File: src/rtl/ad_pkg.sv
// Shared definitions for the ADC serial link blocks.
// The frame receiver, the sclk generator and ad_top all use these.
package ad_pkg;

    localparam int AD_DATA_W = 16;

    localparam logic [2:0] ST_IDLE  = 3'd0;
    localparam logic [2:0] ST_SETUP = 3'd1;
    localparam logic [2:0] ST_SHIFT = 3'd2;
    localparam logic [2:0] ST_DONE  = 3'd3;
    localparam logic [2:0] ST_GAP   = 3'd4;

    typedef enum logic [2:0] {
        IDLE  = ST_IDLE,
        SETUP = ST_SETUP,
        SHIFT = ST_SHIFT,
        DONE  = ST_DONE,
        GAP   = ST_GAP
    } ad_state_t;

endpackage

File: src/rtl/ad_shift_in.sv
// Serial-in shift register with a parallel output register.
// The output register is loaded with the word that includes the bit being shifted in.
module ad_shift_in
    import ad_pkg::*;
#(
    parameter int DATA_W = AD_DATA_W
) (
    input  logic              clk_sys,
    input  logic              rst_n,
    input  logic              shift_en,
    input  logic              load_en,
    input  logic              sdata,
    output logic [DATA_W-1:0] data_out
);

    logic [DATA_W-1:0] shreg;
    logic [DATA_W-1:0] shift_next;

    assign shift_next = {shreg[DATA_W-2:0], sdata};

    always_ff @(posedge clk_sys or negedge rst_n) begin
        if (!rst_n) begin
            shreg    <= '0;
            data_out <= '0;
        end else begin
            if (shift_en) begin
                shreg <= shift_next;
            end
            if (load_en) begin
                data_out <= shift_next;
            end
        end
    end

endmodule

File: src/rtl/ad_frame_rx.sv
// Frames one ADC conversion read: cs_n setup, DATA_W MSB-first samples on pluse, then a cs_n-high gap.
// All sequencing runs in clk_sys; pluse marks each sclk period.
module ad_frame_rx
    import ad_pkg::*;
#(
    parameter int DATA_W    = AD_DATA_W,
    parameter int SETUP_PLS = 2,
    parameter int GAP_PLS   = 4
) (
    input  logic              clk_sys,
    input  logic              rst_n,
    input  logic              start,
    input  logic              pluse,
    input  logic              sdata,
    output logic              cs_n,
    output logic              sclk_en,
    output logic [DATA_W-1:0] data_out,
    output logic              data_vld,
    output logic              busy,
    output logic              err_ovr
);

    localparam int BW = $clog2(DATA_W) + 1;

    ad_state_t state, state_nxt;
    logic [3:0]    pls_cnt, pls_cnt_nxt;
    logic [BW-1:0] bit_cnt, bit_cnt_nxt;
    logic          shift_en, load_en;

    always_ff @(posedge clk_sys or negedge rst_n) begin
        if (!rst_n) begin
            state   <= IDLE;
            pls_cnt <= '0;
            bit_cnt <= '0;
        end else begin
            state   <= state_nxt;
            pls_cnt <= pls_cnt_nxt;
            bit_cnt <= bit_cnt_nxt;
        end
    end

    // A pluse coinciding with start is not counted: IDLE only moves to SETUP.
    always_comb begin
        state_nxt   = state;
        pls_cnt_nxt = pls_cnt;
        bit_cnt_nxt = bit_cnt;
        shift_en    = 1'b0;
        load_en     = 1'b0;
        case (state)
            IDLE: begin
                if (start) begin
                    state_nxt   = SETUP;
                    pls_cnt_nxt = '0;
                end
            end
            SETUP: begin
                if (pluse) begin
                    if (pls_cnt == 4'(SETUP_PLS - 1)) begin
                        state_nxt   = SHIFT;
                        pls_cnt_nxt = '0;
                        bit_cnt_nxt = '0;
                    end else begin
                        pls_cnt_nxt = pls_cnt + 4'd1;
                    end
                end
            end
            SHIFT: begin
                if (pluse) begin
                    shift_en = 1'b1;
                    if (bit_cnt == BW'(DATA_W - 1)) begin
                        load_en     = 1'b1;
                        state_nxt   = DONE;
                        bit_cnt_nxt = '0;
                    end else begin
                        bit_cnt_nxt = bit_cnt + BW'(1);
                    end
                end
            end
            DONE: begin
                state_nxt   = GAP;
                pls_cnt_nxt = '0;
            end
            GAP: begin
                if (pluse) begin
                    if (pls_cnt == 4'(GAP_PLS - 1)) begin
                        state_nxt   = IDLE;
                        pls_cnt_nxt = '0;
                    end else begin
                        pls_cnt_nxt = pls_cnt + 4'd1;
                    end
                end
            end
            default: begin
                state_nxt = IDLE;
            end
        endcase
    end

    // Outputs are registered from the next state so they line up with the state register.
    always_ff @(posedge clk_sys or negedge rst_n) begin
        if (!rst_n) begin
            cs_n     <= 1'b1;
            sclk_en  <= 1'b0;
            data_vld <= 1'b0;
            busy     <= 1'b0;
            err_ovr  <= 1'b0;
        end else begin
            cs_n     <= !((state_nxt == SETUP) || (state_nxt == SHIFT));
            sclk_en  <= (state_nxt == SHIFT);
            data_vld <= (state_nxt == DONE);
            busy     <= (state_nxt != IDLE);
            err_ovr  <= start && (state != IDLE);
        end
    end

    ad_shift_in #(
        .DATA_W(DATA_W)
    ) u_shift_in (
        .clk_sys (clk_sys),
        .rst_n   (rst_n),
        .shift_en(shift_en),
        .load_en (load_en),
        .sdata   (sdata),
        .data_out(data_out)
    );

endmodule

File: config.mk
export PLATFORM = asap7
export DESIGN_NAME = ad_frame_rx
export DESIGN_NICKNAME = d
export VERILOG_FILES = /design/src/rtl/ad_pkg.sv /design/src/rtl/ad_shift_in.sv /design/src/rtl/ad_frame_rx.sv
export SDC_FILE = /design/constraint.sdc
export NUM_CORES = 1
export LEC_CHECK = 0
export BUFFER_PORTS_ARGS = -buffer_cell BUFx2_ASAP7_75t_R
export CAP_MARGIN = 30
export CORE_MARGIN = 1
export CORE_UTILIZATION = 52
export CORNER = TC
export CTS_CLUSTER_SIZE = 8
export DETAILED_ROUTE_END_ITERATION = 8
export PLACE_DENSITY_LB_ADDON = 0.15
export SLEW_MARGIN = 20
export SYNTH_ARGS = -nofsm -noshare
export SYNTH_HDL_FRONTEND = slang
export SYNTH_SLANG_ARGS = --single-unit
File: constraint.sdc
# times in ps, capacitances in fF
create_clock -name clk_sys -period 260 [get_ports clk_sys]
set_input_delay 78 -clock clk_sys [delete_from_list [all_inputs] [get_ports clk_sys]]
set_output_delay 78 -clock clk_sys [all_outputs]
set_load 2 [all_outputs]
==> flow_summary.yaml, run 1 <==
status:
  outcome: "completed"
sta:
  timing.final.crit_share: 0.971
  tns_ps: 0
  setup-violations-final: 0
  max_slew_margin: 0.733
  period_minus_slack_ps: 252
  slew_violations: 0
  fmax_ghz: 3.96
  rsz0062_at_grt: "no"
  worst_slack_ps: 7.51
  hold_viol: 0
  fin_worst_skew_ps: 5.90
  worst_slew_pin_slew_ps: 85.5
final_layout:
  final_cells: 368
  fill_cells: 346
  n_antenna_cell: 0
  multiInputGateArea_um2: 12.6
  area_growth_pct: 21.4
  regArea_um2: 18.2
  mostFrequentLayoutCells: "48 x DFFASRHQNx1, 48 x TIEHIx1, 35 x INVx1"
  drive_above_1_share: 0.326
  nNetsFinal: 314
die:
  rows: 29
  ios: 26
  die_h_um: 10.0
  fp.dieArea_um2: 99.9
  initial_utilization: 0.535
  core_um2: 62.2
  die_w_um: 10.0
pwr:
  p_leak_uw: 0.0303
  power.density_nw_per_um2: 20800
  vdd_drop_max_mv: 4.71
synth:
  netlist_area_um2: 33.2
  ys_seq_elements: 48
  yosysSeqAreaShare: 0.547
  ys_async_sr_fraction: 1.00
  synth_ff_type: "DFFASRHQNx1"
  synthCells: 223
  synth_cell_types: 26
  synth_area_per_cell_um2: 0.149
  yosys_warnings: 1
global_route:
  grt_use_total: 0.0697
  overflow: 0
  grt_max_degree: 32
  grt_pass1_wl_um: 901
  first_global_vias: 2073
critical_path:
  critPathTopFamily: "simple AND/OR/NAND/NOR gates"
  slowest_delay_ps: 74
  setup.worst_path.class: "flop to flop"
  crit_slowest_cell: "DFFASRHQNx1"
  required_ps: 301
  start_kind: "flop"
  path_cells: "OR3x1 -> NOR2x1 -> AND3x1 -> BUFx6f -> OA21x2"
  path_max_fanout: 18
  crit_buf_inv: 1
  end_kind: "flop"
  worstPathArrival_ps: 294
routing:
  wl_per_cell_um: 1.43
  ant_nets: 0
  dr.pass1.iters: 3
  post-route-drc-count: 0
  drtIter0Drc: 60
  avgViaCountPerCell: 5.85
  num_vias: 2151
  drt_wl_total_um: 525
clocking:
  clk_latency_ps: 56
  cts_buffers: 5
  cts_tree: "built"
  path_clk_slew_ps: 43
  cts_resized: 0
  ctsHtreeMaxLevel: 2
  cts-hold-fix-buffers: 0
  cts_setup_buffers: 0
  clock_path_buffers: 2
  cts.sinks: 48
  root_buffer: "BUFx2"
placed_design:
  post-dp-hpwl_um: 395
  dp.cells: 360
  post-place-ws_ps: 4.85
  place_congestion: 0.511
  portBuffers: 25
job:
  cap_viol_max_count: 0
min_path:
  hp-class: "input pin to asynchronous set/reset pin"
cell families (layout without fill, tap and decap cells):
group | Yosys count | after routing | share of synthesized area
AND/OR/NAND/NOR | 73 | 73 | 0.196
AO/OA/AOI/OAI | 56 | 56 | 0.179
flip-flops | 48 | 48 | 0.547
buffers and inverters | 44 | 84 | 0.0715
other | 1 | 48 | 0.00132
XOR/XNOR | 1 | 1 | 0.00482
where the power goes:
part | internal [uW] | leakage [uW] | total, uW | switching (uW)
logic | 193 | 0.0216 | 386 | 193
clock network | 41.2 | 0.000793 | 110 | 68.4
registers | 294 | 0.00793 | 345 | 50.3
total | 529 | 0.0303 | 840 | 311
path summary, 6_finish.rpt:
| path | from | end | slack [ps] | cells past startpoint |
|---|---|---|---|---|
| worst max-delay path | bit_cnt[2] | u_shift_in.data_out[14] | 8 | 5 |
| max in group asynchronous | rst_n | bit_cnt[4] | 159 | 2 |
| min in group clk_sys | start | err_ovr | 32 | 2 |
| worst min-delay path | rst_n | busy | 24 | 1 |
| worst max register to register | bit_cnt[2] | u_shift_in.data_out[14] | 8 | 5 |
| worst min register to register | u_shift_in.shreg[14] | u_shift_in.shreg[14] | 57 | 1 |
registers in the layout (all words and copies together), names as in the netlist:
register             cells
u_shift_in.data_out     16
u_shift_in.shreg        15
bit_cnt                  5
pls_cnt                  4
state                    3
busy                     1
cs_n                     1
data_vld                 1
err_ovr                  1
sclk_en                  1
per-stage QoR:
stage	hold WS [ps]	util	total power, uW	area (um2)
after detailed placement	60.7	0.638	738	39.7
after floorplan	51.3	-	649	35.3
after global routing	23.4	0.650	874	40.4
after global placement	60.1	0.638	734	39.7
final	24.0	0.650	840	40.4
after CTS	23.2	0.650	844	40.4
synthesized netlist by cell type (2+ instances only):
library cell,n,area (um2)
OR2x2,3,0.262
BUFx2,4,0.292
AO21x1,12,1.05
AND2x2,23,2.01
OR3x1,8,0.700
AND5x1,2,0.233
INVx1,35,1.53
AND3x1,9,0.787
OA211x2,2,0.233
DFFASRHQNx1,48,18.2
NOR2x1,6,0.525
AOI21x1,14,1.63
BUFx3,3,0.262
AO32x1,3,0.350
OA21x2,21,2.14
NAND2x1,19,1.66
BUFx6f,2,0.292
area by class of cell:
type / instances / share of cell area
clock buffers: 7 / 0.0159
well taps: 58 / 0.0419
inverters: 35 / 0.0379
multi-input cells: 130 / 0.313
repair buffers: 41 / 0.0870
tie cells: 48 / 0.0520
flip-flops and latches: 48 / 0.451
clock inverters: 1 / 0.00181
routing by layer:
layer,global-route usage,vias up,wire length [um]
M4,0.0214,19,47
M2,0.150,1185,190
M7,0,-,0
M6,0,0,0
M5,0.0240,0,18
M3,0.145,106,268
M1,-,841,-
No activity file was read; power rests on OpenSTA's default activity.
==> inputs of run 2 (changes only) <==
--- a/config.mk
+++ b/config.mk
@@ -10,6 +10,7 @@
 export CORE_MARGIN = 1
 export CORE_UTILIZATION = 52
 export CORNER = TC
+export CTS_BUF_LIST = BUFx4_ASAP7_75t_R BUFx8_ASAP7_75t_R
 export CTS_CLUSTER_SIZE = 8
 export DETAILED_ROUTE_END_ITERATION = 8
 export PLACE_DENSITY_LB_ADDON = 0.15
==> run 2 against run 1 <==
Compared with the run above:
- sequential cell count is the same
- count of clock-buffer cells in the layout is 1 lower
- routed wire length grew 0.38%
- sequential power hardly changed
- clock skew down 2.1 ps
- critical path depth stayed put
- cell area barely moved
- cell count unchanged
==> flow_summary.yaml, run 2 (synthesized netlist as in run 1, its figures left out) <==
routing:
  post-route-drc-count: 0
  drtIter0Drc: 52
  num_vias: 2140
  wl_per_cell_um: 1.43
  ant_nets: 0
  avgViaCountPerCell: 5.82
  dr.pass1.iters: 3
  drt_wl_total_um: 527
sta:
  rsz0062_at_grt: "no"
  max_slew_margin: 0.720
  setup-violations-final: 0
  fin_worst_skew_ps: 3.85
  period_minus_slack_ps: 252
  timing.final.crit_share: 0.968
  hold_viol: 0
  fmax_ghz: 3.97
  worst_slew_pin_slew_ps: 89.7
  slew_violations: 0
  tns_ps: 0
critical_path:
  start_kind: "flop"
  required_ps: 301
  path_max_fanout: 18
  setup.worst_path.class: "flop to flop"
  worstPathArrival_ps: 293
  end_kind: "flop"
placed_design:
  place_congestion: 0.511
  post-dp-hpwl_um: 395
  dp.cells: 360
  portBuffers: 25
global_route:
  grt_max_degree: 32
  grt_use_total: 0.0694
  overflow: 0
  grt_pass1_wl_um: 902
  first_global_vias: 2102
clocking:
  ctsHtreeMaxLevel: 2
  clk_latency_ps: 57
  cts_setup_buffers: 0
  path_clk_slew_ps: 27
  cts_tree: "built"
  clock_path_buffers: 2
  cts_resized: 0
  cts_buffers: 5
  cts.sinks: 48
  cts-hold-fix-buffers: 0
  root_buffer: "BUFx4"
die:
  fp.dieArea_um2: 99.9
  die_h_um: 10.0
  rows: 29
  die_w_um: 10.0
  ios: 26
  initial_utilization: 0.535
  core_um2: 62.2
final_layout:
  area_growth_pct: 21.5
  mostFrequentLayoutCells: "48 x DFFASRHQNx1, 48 x TIEHIx1, 35 x INVx1"
  final_cells: 368
  nNetsFinal: 314
  drive_above_1_share: 0.326
  n_antenna_cell: 0
  top_regs: "u_shift_in.data_out x16, u_shift_in.shreg x15, bit_cnt x5"
  fill_cells: 347
  largest_register_ffs: 16
  regMostFlops: "u_shift_in.data_out"
pwr:
  vdd_drop_max_mv: 4.55
  power.density_nw_per_um2: 20900
  p_leak_uw: 0.0303
job:
  cap_viol_max_count: 0
min_path:
  hp-class: "input pin to asynchronous set/reset pin"
status:
  outcome: "completed"
-- run 2: routing by layer --
metal | wire length, um | vias up | track usage
M1 | - | 841 | -
M2 | 187 | 1181 | 0.148
M3 | 275 | 99 | 0.146
M4 | 46 | 19 | 0.0177
M5 | 18 | 0 | 0.0253
M6 | 0 | 0 | 0
M7 | 0 | - | 0
-- run 2: worst paths after layout --
kind / startpoint / to / slack [ps] / cells after the start
setup / recovery: bit_cnt[2] / u_shift_in.data_out[14] / 8 / 5
hold / removal: rst_n / busy / 26 / 1
setup reg to reg: bit_cnt[2] / u_shift_in.data_out[14] / 8 / 5
hold reg to reg: u_shift_in.shreg[14] / u_shift_in.shreg[14] / 59 / 1
max in group asynchronous: rst_n / bit_cnt[4] / 159 / 2
min in group clk_sys: start / err_ovr / 37 / 2
-- run 2: critical path, cell delays in order (launching register included) --
cell and delay (ps):
DFFASRHQNx1 70, OR3x1 47, NOR2x1 19, AND3x1 38, BUFx6f 32, OA21x2 26
-- run 2: power breakdown --
group | internal, uW | switching, uW
Sequential | 296 | 50.4
Clock | 44.4 | 68.3
Combinational | 193 | 193
Total | 533 | 311
-- run 2: area by class of cell --
| cell class | instances | area [um2] | share of cell area |
|---|---|---|---|
| timing repair buffer | 41 | 3.51 | 0.0870 |
| multi-input combinational | 130 | 12.6 | 0.313 |
| tie | 48 | 2.10 | 0.0520 |
| tap | 58 | 1.69 | 0.0419 |
| inverter | 35 | 1.53 | 0.0379 |
| clock buffer | 6 | 0.612 | 0.0152 |
| clock inverter | 2 | 0.131 | 0.00325 |
| sequential | 48 | 18.2 | 0.450 |
-- run 2: per-stage QoR --
| stage | setup WS [ps] | hold slack (ps) | total power, uW | area [um2] | utilization |
|---|---|---|---|---|---|
| 3_5_place_dp | 4.85 | 60.7 | 738 | 39.7 | 0.638 |
| 4_1_cts | 10.6 | 27.1 | 849 | 40.4 | 0.650 |
| 2_1_floorplan | 3.06 | 51.3 | 649 | 35.3 | - |
| 6_report | 8.35 | 26.3 | 844 | 40.4 | 0.650 |
| 3_3_place_gp | 6.72 | 60.1 | 734 | 39.7 | 0.638 |
| 5_1_grt | 4.22 | 27.9 | 878 | 40.4 | 0.650 |
